The PDK used here is IHP SG13G2 with a modified .lib file: the timing, capacitance and power values were changed, while the .lef, .gds and wire RC files are unchanged. All results below are for the modified .lib, and differ from what the original PDK gives.

<file path="config.mk">
export PLATFORM = ihp-sg13g2
export DESIGN_NAME = cache_controller
export DESIGN_NICKNAME = d
export VERILOG_FILES = /design/src/rtl/cache_ctrl_pkg.sv /design/src/rtl/cache_controller.sv
export SDC_FILE = /design/constraint.sdc
export NUM_CORES = 1
export LEC_CHECK = 0
export ABC_AREA = 1
export BUFFER_PORTS_ARGS = -buffer_cell sg13g2_buf_2
export CAP_MARGIN = 20
export CORE_MARGIN = 35
export CORE_UTILIZATION = 32
export DETAILED_ROUTE_END_ITERATION = 10
export HOLD_SLACK_MARGIN = 0.12
export LIB_FILES = /design/modified/sg13g2_stdcell_typ_1p20V_25C.lib
export PLACE_DENSITY = 0.88
export SETUP_SLACK_MARGIN = 0.02
export SLEW_MARGIN = 20
export SYNTH_ARGS = -nofsm -noshare
export SYNTH_HDL_FRONTEND = slang
export SYNTH_SLANG_ARGS = --single-unit
</file>
<file path="constraint.sdc">
create_clock -name clk -period 1.35 [get_ports clk]
set_input_delay 0.0675 -clock clk [delete_from_list [all_inputs] [get_ports clk]]
set_output_delay 0.0675 -clock clk [all_outputs]
set_load 0.01 [all_outputs]
</file>
<file path="src/rtl/cache_ctrl_pkg.sv">
// cache_ctrl_pkg
//   Shared definitions for the data-cache sequencer and the cache array:
//   controller state encoding, data-memory base address and the cache
//   address split (tag / index / offset).
package cache_ctrl_pkg;

  localparam int unsigned BASE_ADDR = 1024;

  localparam int unsigned TAG_W    = 10;
  localparam int unsigned INDEX_W  = 6;
  localparam int unsigned OFFSET_W = 3;
  localparam int unsigned CACHE_AW = TAG_W + INDEX_W + OFFSET_W;

  typedef enum logic [1:0] {
    IDLE    = 2'd0,
    RD_MISS = 2'd1,
    WRITE   = 2'd2
  } state_e;

endpackage

</file>
<file path="src/rtl/cache_controller.sv">
// cache_controller
//   Sequencer between the MEM stage and the SRAM controller for the 2-way
//   data cache. Read hits are answered from the cache with no stall; read
//   misses fetch a 64-bit block from SRAM, fill it into the cache and return
//   the requested word in the same cycle. Stores write through to SRAM and
//   invalidate any matching cache line (no allocate on store).
//
// Ports
//   clk, rst          clock, asynchronous active-low reset
//   address, wdata    CPU byte address / store data
//   mem_r_en/mem_w_en CPU load / store request (level, held until ready)
//   rdata, ready      load result / transaction complete (0 stalls pipeline)
//   sram_*            SRAM controller request side; sram_rdata/sram_ready in
//   cache_address     (address - BASE_ADDR) truncated to CACHE_AW bits
//   cache_read_en     lookup + LRU update on a read hit
//   cache_write_en    block fill pulse, cache_fill_data = sram_rdata
//   cache_invoke      invalidate matching line (store)
//   cache_rdata/hit   cache array lookup result
module cache_controller #(
  parameter int unsigned BASE_ADDR = cache_ctrl_pkg::BASE_ADDR,
  parameter int unsigned CACHE_AW  = cache_ctrl_pkg::CACHE_AW
) (
  input  logic                clk,
  input  logic                rst,
  input  logic [31:0]         address,
  input  logic [31:0]         wdata,
  input  logic                mem_r_en,
  input  logic                mem_w_en,
  output logic [31:0]         rdata,
  output logic                ready,
  output logic [31:0]         sram_address,
  output logic [31:0]         sram_wdata,
  output logic                sram_r_en,
  output logic                sram_w_en,
  input  logic [63:0]         sram_rdata,
  input  logic                sram_ready,
  output logic [CACHE_AW-1:0] cache_address,
  output logic                cache_read_en,
  output logic                cache_write_en,
  output logic [63:0]         cache_fill_data,
  output logic                cache_invoke,
  input  logic [31:0]         cache_rdata,
  input  logic                cache_hit
);

  import cache_ctrl_pkg::*;

  state_e state_q, state_d;

  always_ff @(posedge clk or negedge rst) begin
    if (!rst) begin
      state_q <= IDLE;
    end else begin
      state_q <= state_d;
    end
  end

  // Outputs are combinational from state and the handshake inputs so that
  // hits cost no stall and fills return data in the sram_ready cycle.
  always_comb begin
    state_d         = state_q;
    ready           = 1'b1;
    rdata           = '0;
    sram_address    = '0;
    sram_wdata      = '0;
    sram_r_en       = 1'b0;
    sram_w_en       = 1'b0;
    cache_read_en   = 1'b0;
    cache_write_en  = 1'b0;
    cache_invoke    = 1'b0;
    cache_address   = CACHE_AW'(address - BASE_ADDR);
    cache_fill_data = sram_rdata;

    unique case (state_q)
      IDLE: begin
        // Store has priority when both enables are set.
        if (mem_w_en) begin
          cache_invoke = 1'b1;
          sram_w_en    = 1'b1;
          sram_address = address;
          sram_wdata   = wdata;
          ready        = 1'b0;
          state_d      = WRITE;
        end else if (mem_r_en) begin
          if (cache_hit) begin
            cache_read_en = 1'b1;
            rdata         = cache_rdata;
          end else begin
            sram_r_en    = 1'b1;
            sram_address = address & ~32'h7;
            ready        = 1'b0;
            state_d      = RD_MISS;
          end
        end
      end

      // Does not look at mem_r_en: a dropped request still completes and fills.
      RD_MISS: begin
        sram_r_en    = 1'b1;
        sram_address = address & ~32'h7;
        if (sram_ready) begin
          cache_write_en = 1'b1;
          rdata          = address[2] ? sram_rdata[63:32] : sram_rdata[31:0];
          state_d        = IDLE;
        end else begin
          ready = 1'b0;
        end
      end

      WRITE: begin
        sram_w_en    = 1'b1;
        sram_address = address;
        sram_wdata   = wdata;
        if (sram_ready) begin
          state_d = IDLE;
        end else begin
          ready = 1'b0;
        end
      end

      default: begin
        state_d = IDLE;
      end
    endcase

    // Reset forces the idle output set immediately, independent of the clock.
    if (!rst) begin
      state_d        = IDLE;
      ready          = 1'b1;
      rdata          = '0;
      sram_address   = '0;
      sram_wdata     = '0;
      sram_r_en      = 1'b0;
      sram_w_en      = 1'b0;
      cache_read_en  = 1'b0;
      cache_write_en = 1'b0;
      cache_invoke   = 1'b0;
    end
  end

endmodule

</file>
<file path="ihp-sg13g2_excerpts/config.mk">
# Excerpt of ihp-sg13g2/config.mk
# A value set with ?= is a default, which the design's own settings replace.
export DONT_USE_CELLS += \
sg13g2_lgcp_1 \
sg13g2_sighold \
sg13g2_slgcp_1 \
sg13g2_dfrbp_2
export IO_PLACER_V ?= Metal2
export IO_PLACER_H ?= Metal3
export MIN_ROUTING_LAYER    ?= Metal2
export MAX_ROUTING_LAYER    ?= Metal5
</file>
<file path="ihp-sg13g2_excerpts/tech.lef">
# Excerpt of ihp-sg13g2/lef/sg13g2_tech.lef
LAYER Metal2
  TYPE ROUTING ;
  DIRECTION VERTICAL ;
  PITCH 0.48 ;
  WIDTH 0.20 ;
END Metal2
LAYER Metal3
  TYPE ROUTING ;
  DIRECTION HORIZONTAL ;
  PITCH 0.42 ;
  WIDTH 0.20 ;
END Metal3
LAYER Metal4
  TYPE ROUTING ;
  DIRECTION VERTICAL ;
  PITCH 0.48 ;
  WIDTH 0.20 ;
END Metal4
LAYER Metal5
  TYPE ROUTING ;
  DIRECTION HORIZONTAL ;
  PITCH 0.42 ;
  WIDTH 0.20 ;
END Metal5
# Excerpt of ihp-sg13g2/lef/sg13g2_stdcell.lef
SITE CoreSite
  CLASS CORE ;
  SIZE 0.48 BY 3.78 ;
END CoreSite
</file>
<file path="ihp-sg13g2_excerpts/setRC.tcl">
# Excerpt of ihp-sg13g2/setRC.tcl
# kohm/um and pF/um, for estimates until the routed wires are extracted.
set_layer_rc -layer Metal2 -resistance 2.53519E-03 -capacitance 1.69121E-04
set_layer_rc -layer Metal3 -resistance 1.54329E-03 -capacitance 1.82832E-04
set_layer_rc -layer Metal4 -resistance 6.31424E-04 -capacitance 1.66454E-04
set_layer_rc -layer Metal5 -resistance 6.84051E-04 -capacitance 8.57431E-05
set_wire_rc -signal -resistance 2.07259E-03 -capacitance 1.73072E-04
set_wire_rc -clock -resistance 2.48603E-03 -capacitance 1.44812E-04
</file>
<file path="ihp-sg13g2_excerpts/modified/cells.lib">
/* Modified .lib (not the original IHP SG13G2 values) */
/* An excerpt, not the whole library; the values are the modified ones that the flow read. Cells:
   for some kinds of gate, the type with the most total area after synthesis of run 1. Some cells of
   the worst setup path after layout of run 1 are included. Delay tables are given for some arcs of
   that path, cut to the rows and columns near its slews and loads. The other tables are samples,
   cut to their first index points. Everything else is left out. */
/* /design/modified/sg13g2_stdcell_typ_1p20V_25C.lib (modified) */
library (sg13g2_stdcell_typ_1p20V_25C) {
  delay_model : table_lookup;
  capacitive_load_unit (1,pf);
  leakage_power_unit : "1pW";
  time_unit : "1ns";
  voltage_unit : "1V";
  nom_voltage : 1.2;
  power_lut_template (POWER_7x7ds1) {
    variable_1 : input_transition_time;
    variable_2 : total_output_net_capacitance;
  }
  lu_table_template (TIMING_DELAY_7x7ds1) {
    variable_1 : input_net_transition;
    variable_2 : total_output_net_capacitance;
  }
  cell (sg13g2_a21o_1) {
    area : 12.7008;
    cell_leakage_power : 91.8117;
    pin (X) {
      direction : "output";
      function : "((A1*A2)+B1)";
      max_capacitance : 0.3;
      timing () {
        related_pin : "A1";
        timing_sense : positive_unate;
        timing_type : combinational;
        cell_rise (TIMING_DELAY_7x7ds1) {
          index_1 ("0.0186, 0.0966");
          index_2 ("0.001, 0.0234");
          values ( \
            "0.11873, 0.222646", \
            "0.171465, 0.275565" \
          );
        }
      }
    }
    pin (A1) {
      direction : "input";
      capacitance : 0.00233712;
    }
    pin (A2) {
      direction : "input";
      capacitance : 0.00241431;
    }
    pin (B1) {
      direction : "input";
      capacitance : 0.0022632;
    }
  }
  cell (sg13g2_and3_2) {
    area : 12.7008;
    cell_leakage_power : 125.566;
    pin (X) {
      direction : "output";
      function : "(A*B*C)";
      max_capacitance : 0.6;
      timing () {
        related_pin : "A";
        timing_sense : positive_unate;
        timing_type : combinational;
        cell_rise (TIMING_DELAY_7x7ds1) {
          index_1 ("0.0186, 0.0966, 0.174");
          index_2 ("0.001, 0.0468, 0.078");
          values ( \
            "0.087406, 0.156498, 0.192201", \
            "0.114415, 0.184028, 0.219472", \
            "0.135836, 0.206668, 0.242217" \
          );
        }
      }
    }
    pin (A) {
      direction : "input";
      capacitance : 0.00227347;
    }
    pin (B) {
      direction : "input";
      capacitance : 0.00224632;
    }
    pin (C) {
      direction : "input";
      capacitance : 0.00224978;
    }
  }
  cell (sg13g2_buf_1) {
    area : 7.2576;
    cell_leakage_power : 52.9522;
    pin (X) {
      direction : "output";
      function : "A";
      max_capacitance : 0.3;
      internal_power () {
        related_pin : "A";
        rise_power (POWER_7x7ds1) {
          index_1 ("0.0186, 0.0966");
          index_2 ("0.001, 0.0234, 0.039");
          values ( \
            "0.00468582, 0.00502202, 0.00501339", \
            "0.0044633, 0.00473887, 0.00480185" \
          );
        }
      }
    }
    pin (A) {
      direction : "input";
      capacitance : 0.00199178;
    }
  }
  cell (sg13g2_buf_2) {
    area : 9.072;
    pin (X) {
      direction : "output";
      function : "A";
      max_capacitance : 0.6;
      timing () {
        related_pin : "A";
        timing_sense : positive_unate;
        timing_type : combinational;
        cell_rise (TIMING_DELAY_7x7ds1) {
          index_1 ("0.0186, 0.0966, 0.174");
          index_2 ("0.001, 0.0468");
          values ( \
            "0.0667213, 0.15018", \
            "0.111275, 0.19602", \
            "0.140102, 0.226611" \
          );
        }
        cell_fall (TIMING_DELAY_7x7ds1) {
          index_1 ("0.0186, 0.0966, 0.174");
          index_2 ("0.001, 0.0468");
          values ( \
            "0.0726468, 0.145856", \
            "0.115821, 0.190577", \
            "0.144207, 0.221229" \
          );
        }
      }
    }
    pin (A) {
      direction : "input";
      capacitance : 0.00230495;
    }
  }
  cell (sg13g2_dfrbpq_1) {
    area : 48.9888;
    cell_leakage_power : 301.204;
    pin (Q) {
      direction : "output";
      function : "IQ";
      max_capacitance : 0.3;
    }
    pin (CLK) {
      direction : "input";
      capacitance : 0.00254811;
    }
    pin (D) {
      direction : "input";
      capacitance : 0.00130605;
    }
    pin (RESET_B) {
      direction : "input";
      capacitance : 0.00467973;
    }
    ff (IQ,IQN) {
      clear : "RESET_B'";
      clocked_on : "CLK";
      next_state : "D";
    }
  }
  cell (sg13g2_dfrbpq_2) {
    area : 50.8032;
    pin (Q) {
      direction : "output";
      function : "IQ";
      max_capacitance : 0.6;
      timing () {
        related_pin : "CLK";
        timing_sense : non_unate;
        timing_type : rising_edge;
        cell_rise (TIMING_DELAY_7x7ds1) {
          index_1 ("0.0186, 0.0966");
          index_2 ("0.001, 0.0468, 0.078");
          values ( \
            "0.204324, 0.291879, 0.345021", \
            "0.250134, 0.337678, 0.390779" \
          );
        }
      }
    }
    pin (CLK) {
      direction : "input";
      capacitance : 0.00255674;
    }
    pin (D) {
      direction : "input";
      capacitance : 0.00130942;
    }
    pin (RESET_B) {
      direction : "input";
      capacitance : 0.00472026;
    }
    ff (IQ,IQN) {
      clear : "RESET_B'";
      clocked_on : "CLK";
      next_state : "D";
    }
  }
  cell (sg13g2_inv_1) {
    area : 5.4432;
    cell_leakage_power : 35.2818;
    pin (Y) {
      direction : "output";
      function : "!(A)";
      max_capacitance : 0.3;
      timing () {
        related_pin : "A";
        timing_sense : negative_unate;
        timing_type : combinational;
        cell_rise (TIMING_DELAY_7x7ds1) {
          index_1 ("0.0186, 0.0966");
          index_2 ("0.001, 0.0234, 0.039");
          values ( \
            "0.0172743, 0.0713134, 0.107635", \
            "0.0334601, 0.106998, 0.144767" \
          );
        }
      }
    }
    pin (A) {
      direction : "input";
      capacitance : 0.00246601;
    }
  }
  cell (sg13g2_nand2b_2) {
    area : 14.5152;
    cell_leakage_power : 151.789;
    pin (Y) {
      direction : "output";
      function : "!(!A_N*B)";
      max_capacitance : 0.6;
    }
    pin (A_N) {
      direction : "input";
      capacitance : 0.00266161;
    }
    pin (B) {
      direction : "input";
      capacitance : 0.00679495;
    }
  }
  cell (sg13g2_nand3_1) {
    area : 9.072;
    pin (Y) {
      direction : "output";
      function : "!(A*B*C)";
      max_capacitance : 0.3;
      timing () {
        related_pin : "C";
        timing_sense : negative_unate;
        timing_type : combinational;
        cell_rise (TIMING_DELAY_7x7ds1) {
          index_1 ("0.0186, 0.0966");
          index_2 ("0.001, 0.0234");
          values ( \
            "0.035153, 0.107401", \
            "0.069164, 0.156343" \
          );
        }
      }
    }
    pin (A) {
      direction : "input";
      capacitance : 0.00348452;
    }
    pin (B) {
      direction : "input";
      capacitance : 0.00364148;
    }
    pin (C) {
      direction : "input";
      capacitance : 0.0036048;
    }
  }
  cell (sg13g2_nor2_1) {
    area : 7.2576;
    pin (Y) {
      direction : "output";
      function : "!(A+B)";
      max_capacitance : 0.3;
      timing () {
        related_pin : "B";
        timing_sense : negative_unate;
        timing_type : combinational;
        cell_rise (TIMING_DELAY_7x7ds1) {
          index_1 ("0.0186, 0.0966");
          index_2 ("0.001, 0.0234");
          values ( \
            "0.0506845, 0.240074", \
            "0.0833952, 0.290559" \
          );
        }
      }
    }
    pin (A) {
      direction : "input";
      capacitance : 0.00304068;
    }
    pin (B) {
      direction : "input";
      capacitance : 0.00291906;
    }
  }
  cell (sg13g2_nor2b_1) {
    area : 9.072;
    cell_leakage_power : 84.6677;
    pin (Y) {
      direction : "output";
      function : "!(A+!B_N)";
      max_capacitance : 0.3;
      internal_power () {
        related_pin : "B_N";
        rise_power (POWER_7x7ds1) {
          index_1 ("0.0186, 0.0966, 0.174");
          index_2 ("0.001, 0.0234, 0.039");
          values ( \
            "0.00659242, 0.00684513, 0.00682709", \
            "0.00644189, 0.00676536, 0.00690691", \
            "0.0063915, 0.00668861, 0.00669892" \
          );
        }
      }
    }
    pin (A) {
      direction : "input";
      capacitance : 0.00292348;
    }
    pin (B_N) {
      direction : "input";
      capacitance : 0.00226593;
    }
  }
  cell (sg13g2_o21ai_1) {
    area : 9.072;
    cell_leakage_power : 86.1152;
    pin (Y) {
      direction : "output";
      function : "!((A1+A2)*B1)";
      max_capacitance : 0.3;
      timing () {
        related_pin : "A1";
        timing_sense : negative_unate;
        timing_type : combinational;
        cell_rise (TIMING_DELAY_7x7ds1) {
          index_1 ("0.0186, 0.0966");
          index_2 ("0.001, 0.0234, 0.039");
          values ( \
            "0.0601573, 0.201264, 0.297886", \
            "0.0858135, 0.230429, 0.327305" \
          );
        }
      }
      internal_power () {
        related_pin : "B1";
        rise_power (POWER_7x7ds1) {
          index_1 ("0.0186, 0.0966");
          index_2 ("0.001, 0.0234");
          values ( \
            "0.00165709, 0.00215961", \
            "0.00150703, 0.00192866" \
          );
        }
      }
    }
    pin (A1) {
      direction : "input";
      capacitance : 0.00370871;
    }
    pin (A2) {
      direction : "input";
      capacitance : 0.00367466;
    }
    pin (B1) {
      direction : "input";
      capacitance : 0.00353059;
    }
  }
  cell (sg13g2_xnor2_1) {
    area : 14.5152;
    cell_leakage_power : 146.075;
    pin (Y) {
      direction : "output";
      function : "!(A^B)";
      max_capacitance : 0.3;
      timing () {
        related_pin : "A";
        timing_sense : non_unate;
        timing_type : combinational;
        cell_rise (TIMING_DELAY_7x7ds1) {
          index_1 ("0.0186, 0.0966, 0.174");
          index_2 ("0.001, 0.0234, 0.039");
          values ( \
            "0.0723468, 0.247932, 0.367542", \
            "0.108977, 0.290715, 0.410809", \
            "0.131733, 0.327668, 0.448799" \
          );
        }
      }
    }
    pin (A) {
      direction : "input";
      capacitance : 0.00545314;
    }
    pin (B) {
      direction : "input";
      capacitance : 0.00493566;
    }
  }
}
</file>
The following results are with the modified .lib, not the original.
# The excerpt's cells in the synthesized netlist of run 1
[synth_cell_usage]
columns = ["cell", "count", "total_area_um2"]
rows = [
  ["buf_1", 83, 602.4],
  ["o21ai_1", 66, 598.8],
  ["nor2b_1", 55, 499.0],
  ["nand2b_2", 29, 420.9],
  ["inv_1", 46, 250.4],
  ["dfrbpq_1", 2, 98.0],
  ["nand3_1", 8, 72.6],
  ["nor2_1", 10, 72.6],
  ["xnor2_1", 5, 72.6],
  ["buf_2", 5, 45.4],
  ["and3_2", 2, 25.4],
  ["a21o_1", 1, 12.7],
  ["other types (10)", 63, 620.5],
  ["total", 375, 3391.1],
]

# Slew, load and delay along the final worst setup path of run 1
# With extracted wires. A load is pins plus wire; the timer also models wire resistance, so a delay can differ from the table's value at that load.
[layout_launch]
kind = "reg-to-output"
launch_clock_arrival_ns = 0.1774
[layout_path_arcs]
columns = ["cell", "arc", "edge_in_out", "input_wire_delay_ns", "input_slew_ns", "fanout", "output_load_pF", "arc_delay_ns", "t_out_ns"]
rows = [
  ["dfrbpq_2", "CLK -> Q", "rise -> rise", 0.0000, 0.0265, 3, 0.0209, 0.2469, 0.4243],
  ["buf_2", "A -> X", "rise -> rise", 0.0001, 0.0665, 2, 0.0152, 0.1200, 0.5444],
  ["nor2_2", "A -> Y", "rise -> fall", 0.0002, 0.0507, 2, 0.0104, 0.0688, 0.6134],
  ["nand3_1", "C -> Y", "fall -> rise", 0.0001, 0.0458, 2, 0.0084, 0.0727, 0.6862],
  ["nand3_1", "A -> Y", "rise -> fall", 0.0000, 0.0667, 1, 0.0117, 0.1433, 0.8296],
  ["buf_8", "A -> X", "fall -> fall", 0.0002, 0.1352, 5, 0.0388, 0.1501, 0.9799],
  ["buf_8", "A -> X", "fall -> fall", 0.0004, 0.0394, 2, 0.0088, 0.0901, 1.0704],
  ["buf_2", "A -> X", "fall -> fall", 0.0000, 0.0235, 3, 0.0177, 0.1020, 1.1724],
  ["nor2_1", "B -> Y", "fall -> rise", 0.0002, 0.0464, 1, 0.0030, 0.0799, 1.2525],
  ["buf_2", "A -> X", "rise -> rise", 0.0000, 0.0684, 1, 0.0178, 0.1260, 1.3785],
]
[layout_path_end]
arrival_ns = 1.3790
t_required_ns = 1.2825
slack_ns = -0.0965

The following results are with the modified .lib, not the original.
==> impl_metrics.yaml, run 1 <==
global_route:
  antenna_found_initial: 0
  overflow: 0
  grt_max_degree: 9
  grt_pass1_vias: 3275
  grt_usage: 0.0993
  grt_pass1_wl_um: 31300
final_layout:
  nets: 859
  regMostFlops: "state_q"
  diodes: 0
  stdcell_area_um2: 6690
  largest_reg_flops: 2
  finalNonFillerCells: 691
  reg.largest.list: "state_q x2"
  fillers: 567
  layout-drive-gt1-share: 0.625
  area_growth_pct: 97.3
routing:
  postRouteAntennaNets: 0
  drc: 0
  routed_via_density: 4.78
  wl_metal3_um: 11100
  metal2_length_um: 12700
  drtIter0Drc: 216
  vias: 3301
  metal4_length_um: 503
  wirelength_um: 24300
  drtPass1Iterations: 4
  avgRoutedWirePerCell_um: 35.1
worst_setup_path:
  worstPathMaxFanout: 5
  reg2reg_from: "state_q[0]"
  cp_top_family: "buffers and inverters"
  criticalPathCategory: "reg2out"
  crit_buf_inv: 5
  critPathArrivalTime_ns: 1.38
  r2r_cells: 8
  worstSetupEndpointType: "output pin"
  crit_required_ns: 1.28
  rrSetupSlack_ns: 0.23
  cpPeakStageDelay_ns: 0.25
  crit_top_cell: "buf_2"
  slowest_stage: "dfrbpq_2"
  worstReg2RegEnd: "state_q[1]"
  cp_cell_sequence: "buf_2, nor2_2, nand3_1, nand3_1, buf_8, buf_8, buf_2, nor2_1, buf_2"
  crit_start: "state_q[0]"
  cp-start-kind: "flip-flop"
floorplanning:
  rows: 26
  die-width_um: 173
  coreArea_um2: 10100
  boundaryPins: 351
  start_util: 0.336
  nWellTaps: 0
  die_area_um2: 29900
  dieHeight_um: 173
logic_synthesis:
  ys.warnings.count: 1
  syn_nets: 541
  syn-cell-area_um2: 3390
  synth-seq-area-share: 0.0289
  syn_avg_cell_area_um2: 9.04
  synth_cell_types: 22
  synth.top_cell.area_share: 0.178
  yosysMostFrequentCell: "buf_1"
  ys_ff_latch: 2
  yosys-top-cells-area: "buf_1 18%, o21ai_1 18%, nor2b_1 15%"
  synth_commonest_cells: "83 x buf_1, 66 x o21ai_1, 55 x nor2b_1, 46 x inv_1, 39 x nand2b_1"
  synthFlopType: "dfrbpq_1"
  yosysTopAreaCell: "buf_1"
  synthCells: 375
timing:
  relSlewSlack: 0.918
  period_needed_ns: 1.45
  drv_fanout: 0
  rsz0062_at_grt: "yes"
  finalSetupTns_ns: -1.09
  worst_pin_slew_ns: 0.206
  slew_viol_final: 0
  fmax_ghz: 0.691
  setup_viol: 50
  hold_viol: 0
  period_share: 1.07
  skew_ns: 0.00183
  setup_slack_ns: -0.0965
cts:
  cts.sinks: 2
  htreeDepth: 1
  cts_tree: "built"
  ctsLongestPathBuffers: 2
  root_buffer: "buf_4"
  cts_buffers: 3
  clk_latency_ns: 0.18
  clk_pin_slew_ns: 0.03
pwr:
  clkPwrFrac: 0.089
  power_leakage_nw: 123
  p_int_w: 0.000587
  p_comb_frac: 0.826
  ir_worst_vdd_mv: 2.06
  power_density_nw_per_um2: 146
  power_switching_w: 0.000390
  swShare: 0.399
  pwr-share-seq: 0.085
placement:
  numPortBuffers: 350
  dpl_worst_slack_ns: -0.0120
  dpl.hpwl_um: 22200
  place_congestion: 0.654
  dp_cells: 670
  post_dp_cell_area_um2: 6210
run_status:
  violations: "negative setup slack"
  status: "complete, but fails checks"
run:
  max_cap_violations: 0
min_path:
  hold_class: "in2async"
[power by group through the flow]
stage	Clock, W	Sequential [W]	Combinational [W]
3_5_place_dp	0	0.0000831	0.000750
3_3_place_gp	0	0.0000828	0.000733
5_1_grt	0.0000919	0.0000831	0.000861
2_1_floorplan	0	0.0000824	0.000388
4_1_cts	0.0000870	0.0000826	0.000772
6_report	0.0000868	0.0000829	0.000808
[per-layer routing]
metal,vias to the layer above,share of wire,track usage
Metal5,-,0.000082,0
Metal4,2,0.021,0.000861
Metal3,97,0.46,0.167
Metal2,1496,0.52,0.237
Metal1,1706,-,-
[cells in the final DEF, fill, tap and decap left out, types with 5 or more instances in the layout]
master,count
buf_2,355
o21ai_1,66
nor2b_1,48
inv_1,46
nand2b_1,39
nand2b_2,29
buf_1,27
buf_8,14
buf_4,11
nand2_1,9
nand3_1,8
nor2b_2,8
nor2_2,6
nor2_1,6
xnor2_1,5
[timing repair]
item	in CTS	in global routing
pin swaps	5	3
gates resized for setup	26	26
cloned	0	0
endpoints found under the hold margin	1	0
hold buffers	1	0
setup buffers	17	4
setup endpoints to repair	70	81
[worst reg2reg max path: cells and delay by family (launching register included)]
family	cells	stage delay (ns)
flops	1	0.24
buf+inv	3	0.31
simple gates	5	0.43
[how the worst max path moves through the flow]
stage	to	slack, ns	cells after the start
CTS	rdata[31]	-0.05	8
detailed placement	sram_address[4]	-0.01	6
finish	sram_address[11]	-0.1	9
floorplan	rdata[22]	0.31	5
global route	sram_address[11]	-0.18	9
global placement	sram_address[19]	0.04	6
[cells by family after synthesis]
family	after synthesis	synth area share
AOI/OAI and AO/OA	68	0.183
DFF	2	0.0289
xor gates and xnor gates	5	0.0214
buffers and inverters	142	0.303
and+or+nand+nor	158	0.464
[through the flow]
stage	power, W	hold WS (ns)	utilization
after CTS	0.000941	0.151	0.648
after global placement	0.000815	0.249	0.615
final	0.000978	0.155	0.663
after floorplan	0.000470	0.153	-
after detailed placement	0.000833	0.265	0.615
after global routing	0.00104	0.155	0.663
[area by class of cell]
class | instances | area [um2] | share of cell area
sequential | 2 | 102 | 0.0152
multi-input combinational | 231 | 2310 | 0.345
timing repair buffer | 407 | 3970 | 0.593
clock buffer | 3 | 43.5 | 0.00651
inverter | 48 | 265 | 0.0396
Note: power is estimated with default switching activity, not from simulation.
==> run 2: changes to the inputs <==
Settings changed: REMOVE_ABC_BUFFERS set to 1.
The following results are with the modified .lib, not the original.
==> run 2 against run 1 <==
The flow still finishes with violations (negative setup slack); register-to-register slack improved by 0.06 ns; routed wire length rose by 6.3%; critical path depth fell by 1; utilization rose by 1.1 points; power rose by 2.4%; largest cell class unchanged; largest power group unchanged.
==> impl_metrics.yaml, run 2 (synthesized netlist as in run 1, its figures left out) <==
pwr:
  power_leakage_nw: 121
  power_density_nw_per_um2: 147
  p_comb_frac: 0.829
  swShare: 0.405
  pwr-share-seq: 0.084
  ir_worst_vdd_mv: 2.73
  p_int_w: 0.000596
  power_switching_w: 0.000405
  power_w: 0.00100
  clkPwrFrac: 0.087
worst_setup_path:
  slowest_stage: "dfrbpq_2"
  worstReg2RegEnd: "state_q[1]"
  cp_cell_sequence: "buf_8, buf_1, nand2_2, nand3_1, buf_2, buf_2, nor2b_1, buf_2"
  criticalPathCategory: "reg2out"
  crit_required_ns: 1.28
  crit_start: "state_q[0]"
  cpPeakStageDelay_ns: 0.24
  crit_buf_inv: 5
  reg2reg_from: "state_q[0]"
  worstPathMaxFanout: 4
  cp.depth: 8
  cp-start-kind: "flip-flop"
  critPathArrivalTime_ns: 1.41
  crit_top_cell: "buf_2"
  cp_top_family: "buffers and inverters"
  worstSetupEndpoint: "sram_address[29]"
  rrSetupSlack_ns: 0.29
  worstSetupEndpointType: "output pin"
  r2r_cells: 6
cts:
  clk_pin_slew_ns: 0.03
  root_buffer: "buf_4"
  cts_tree: "built"
  cts.sinks: 2
  ctsLongestPathBuffers: 2
  clk_latency_ns: 0.18
  cts_buffers: 3
  htreeDepth: 1
global_route:
  grt_pass1_wl_um: 32500
  antenna_found_initial: 0
  grt_pass1_vias: 3207
  overflow: 0
  grt_usage: 0.104
  grt_max_degree: 9
final_layout:
  diodes: 0
  nets: 859
  largest_reg_flops: 2
  final_common_cell: "buf_2"
  finalNonFillerCells: 691
  regMostFlops: "state_q"
  area_growth_pct: 101
  layout-drive-gt1-share: 0.640
  layout_common_cells: "367 x buf_2, 66 x o21ai_1, 49 x nor2b_1, 45 x inv_1, 39 x nand2b_1"
  reg.largest.list: "state_q x2"
routing:
  routed_via_density: 5.00
  vias: 3454
  drtPass1Iterations: 5
  drtIter0Drc: 258
  postRouteAntennaNets: 0
  avgRoutedWirePerCell_um: 37.3
  wirelength_um: 25800
  drc: 0
min_path:
  hold_class: "in2async"
floorplanning:
  rows: 26
  boundaryPins: 351
  nWellTaps: 0
  die_area_um2: 29900
  coreArea_um2: 10100
  start_util: 0.336
  dieHeight_um: 173
  die-width_um: 173
placement:
  numPortBuffers: 350
  place_congestion: 0.658
  dpl_worst_slack_ns: -0.0290
  dpl.hpwl_um: 23400
  dp_cells: 670
timing:
  period_needed_ns: 1.48
  finalSetupTns_ns: -3.02
  rsz0062_at_grt: "yes"
  hold_viol: 0
  fmax_ghz: 0.676
  drv_fanout: 0
  period_share: 1.10
  worst_pin_slew_ns: 0.212
  setup_viol: 52
  relSlewSlack: 0.915
  skew_ns: 0.000607
  setup_slack_ns: -0.129
  slew_viol_final: 0
run_status:
  violations: "negative setup slack"
  status: "complete, but fails checks"
run:
  max_cap_violations: 0
[run 2: final cells by class]
class	instances	area [um2]
clock buffer	3	43.5
sequential	2	102
fill	576	3290
timing repair buffer	407	4060
inverter	48	278
multi-input combinational	231	2320
[run 2: per-layer routing]
metal	routed length, um	GRT usage	vias to the layer above
Metal3	10700	0.160	138
Metal2	14000	0.266	1612
Metal4	1030	0.00215	0
Metal1	-	-	1704
Metal5	0	0	-
[run 2: worst min path at each step]
stage / start / to / slack [ns] / depth (start not counted)
floorplan: address[0] / cache_address[0] / 0.14 / 0
global placement: sram_ready / state_q[0] / 0.26 / 2
detailed placement: sram_ready / state_q[0] / 0.26 / 2
CTS: rst / state_q[0] / 0.15 / 1
global route: rst / state_q[1] / 0.15 / 1
finish: rst / state_q[0] / 0.15 / 1
[run 2: repair_timing]
item,in CTS,in global routing
resized for setup,18,52
endpoints found under the hold margin,1,0
setup endpoints to repair,55,89
setup buffers,10,8
pin swaps,5,5
hold buffers,1,0
[run 2: power groups by stage]
stage	Combinational, W	Sequential [W]	Clock [W]
5_1_grt	0.000882	0.0000845	0.0000933
4_1_cts	0.000777	0.0000826	0.0000889
6_report	0.000830	0.0000843	0.0000871
3_3_place_gp	0.000740	0.0000828	0
3_5_place_dp	0.000757	0.0000829	0
2_1_floorplan	0.000304	0.0000824	0
[run 2: metrics by stage]
step | area (um2) | util | hold WS (ns)
after global placement | 6150 | 0.609 | 0.257
after CTS | 6350 | 0.629 | 0.147
after floorplan | 2630 | - | 0.135
after global routing | 6800 | 0.674 | 0.154
final | 6800 | 0.674 | 0.150
after detailed placement | 6150 | 0.609 | 0.263
[run 2: worst register-to-register path, stage delays in order, from the launching register on]
cell and delay, ns:
dfrbpq_2 0.24, buf_8 0.10, nor2_2 0.08, buf_1 0.10
inv_1 0.05, nor3_1 0.20, nand2b_1 0.14
==> run 3: changes to the inputs <==
Settings changed: CORE_UTILIZATION 32 to 35, PLACE_DENSITY 0.88 to 0.95.
Clock period 1.35 ns to 1.85 ns, I/O delays scaled along.
The following results are with the modified .lib, not the original.
==> run 3 against run 2 <==
The run now ends clean; sequential share of layout area grew 0.096 points; global-route usage is 0.17 points higher; flip-flop and latch count did not move; utilization is 0.79 points lower; non-clock buffer count down 25; die area shrank 5.1%; largest cell class unchanged; highest routed layer unchanged.
==> impl_metrics.yaml, run 3 (synthesized netlist as in run 1, its figures left out) <==
timing:
  hold_viol: 0
  drv_fanout: 0
  relSlewSlack: 0.867
  worst_pin_slew_ns: 0.332
  whs_ns: 0.175
  setup_viol: 0
  rsz0062_at_grt: "no"
  skew_ns: 0.00173
  period_needed_ns: 1.63
  slew_viol_final: 0
  finalSetupTns_ns: 0
  period_share: 0.879
  fmax_ghz: 0.615
global_route:
  grt_pass1_vias: 3192
  grt_max_degree: 9
  grt_pass1_wl_um: 31000
  antenna_found_initial: 0
  grt_usage: 0.106
  overflow: 0
routing:
  drtIter0Drc: 265
  wl_metal3_um: 9940
  metal4_length_um: 898
  metal2_length_um: 13300
  wirelength_um: 24100
  vias: 3360
  routed_via_density: 5.05
  postRouteAntennaNets: 0
  drc: 0
  drtPass1Iterations: 4
  avgRoutedWirePerCell_um: 36.2
cts:
  clk_latency_ns: 0.18
  cts_tree: "built"
  ctsLongestPathBuffers: 2
  cts.sinks: 2
  cts_buffers: 3
  root_buffer: "buf_4"
  clk_pin_slew_ns: 0.03
  htreeDepth: 1
min_path:
  hold_class: "in2async"
final_layout:
  final_common_cell: "buf_2"
  diodes: 0
  finalNonFillerCells: 666
  regMostFlops: "state_q"
  area_growth_pct: 81.6
  layout-drive-gt1-share: 0.595
  layout_common_cells: "353 x buf_2, 66 x o21ai_1, 55 x nor2b_1, 46 x inv_1, 39 x nand2b_1"
  nets: 834
  largest_reg_flops: 2
  reg.largest.list: "state_q x2"
worst_setup_path:
  cp-start-kind: "flip-flop"
  critPathArrivalTime_ns: 1.53
  worstPathMaxFanout: 7
  crit_required_ns: 1.76
  criticalPathCategory: "reg2out"
  worstSetupEndpointType: "output pin"
placement:
  dpl.hpwl_um: 22700
  place_congestion: 0.641
  dp_cells: 660
  numPortBuffers: 350
run:
  max_cap_violations: 0
floorplanning:
  boundaryPins: 351
  die_area_um2: 28400
  start_util: 0.366
  rows: 25
  nWellTaps: 0
  coreArea_um2: 9250
  die-width_um: 168
  dieHeight_um: 168
pwr:
  power_leakage_nw: 111
  ir_worst_vdd_mv: 1.69
  power_w: 0.000673
  power_density_nw_per_um2: 109
run_status:
  status: "complete, no violations"
-- run 3: changes by cell type in the layout (fill, tap and decap cells not counted), moves of 3 or more --
cell	previous run	this run
buf_2	367	353
buf_16	7	0
nor2_1	3	10
nor2_2	9	2
nor2b_1	49	55
nor2b_2	7	1
buf_8	9	4
buf_1	21	24
-- run 3: routing by layer --
metal   global-route usage  part of all wire  vias up
Metal5                   0                 0        -
Metal4            0.000464             0.037        0
Metal3               0.156              0.41      124
Metal2               0.280              0.55     1582
Metal1                   -                 -     1654
-- run 3: cell type report --
type,instances,area [um2]
inverter,48,265
clock buffer,3,43.5
timing repair buffer,382,3490
multi-input combinational,231,2270
sequential,2,98.0
fill,509,3090
-- run 3: timing repair --
action | in CTS | in global routing
endpoints found under the setup margin | 1 | 1
hold buffers | 1 | 0
setup buffers | 2 | 0
pin swaps | 1 | 0
gates resized for setup | 0 | 1
endpoints found under the hold margin | 1 | 0
-- run 3: worst paths after layout --
check                      startpoint          to  slack [ns]  depth (start not counted)
max in group asynchronous         rst  state_q[1]        1.65                          1
hold reg to reg            state_q[1]  state_q[1]        0.43                          2
hold / removal                    rst  state_q[0]        0.17                          1
setup / recovery           state_q[0]   rdata[19]        0.22                          7
setup reg to reg           state_q[0]  state_q[1]        0.87                          5
min in group clk                  rst  state_q[1]        0.22                          3
-- run 3: where the power goes --
group	internal (W)	total [W]	switching (W)
combinational	0.000290	0.000549	0.000259
clock	0.0000480	0.0000643	0.0000162
sequential	0.0000582	0.0000600	0.00000183
total	0.000396	0.000673	0.000277
-- run 3: stage by stage --
stage	setup WS (ns)	cell area, um2	util
2_1_floorplan	-0.00378	2630	-
3_3_place_gp	0.315	6070	0.656
3_5_place_dp	0.211	6070	0.656
4_1_cts	0.147	6160	0.665
5_1_grt	0.0810	6160	0.666
6_report	0.225	6160	0.666
-- run 3: worst max-delay path, cell delays in order, from the launching register on --
cell and delay [ns]:
dfrbpq_1 0.27, nand3_1 0.21, nor2_2 0.26, buf_8 0.18, buf_1 0.18, nand2b_2 0.08
o21ai_1 0.04, buf_2 0.14
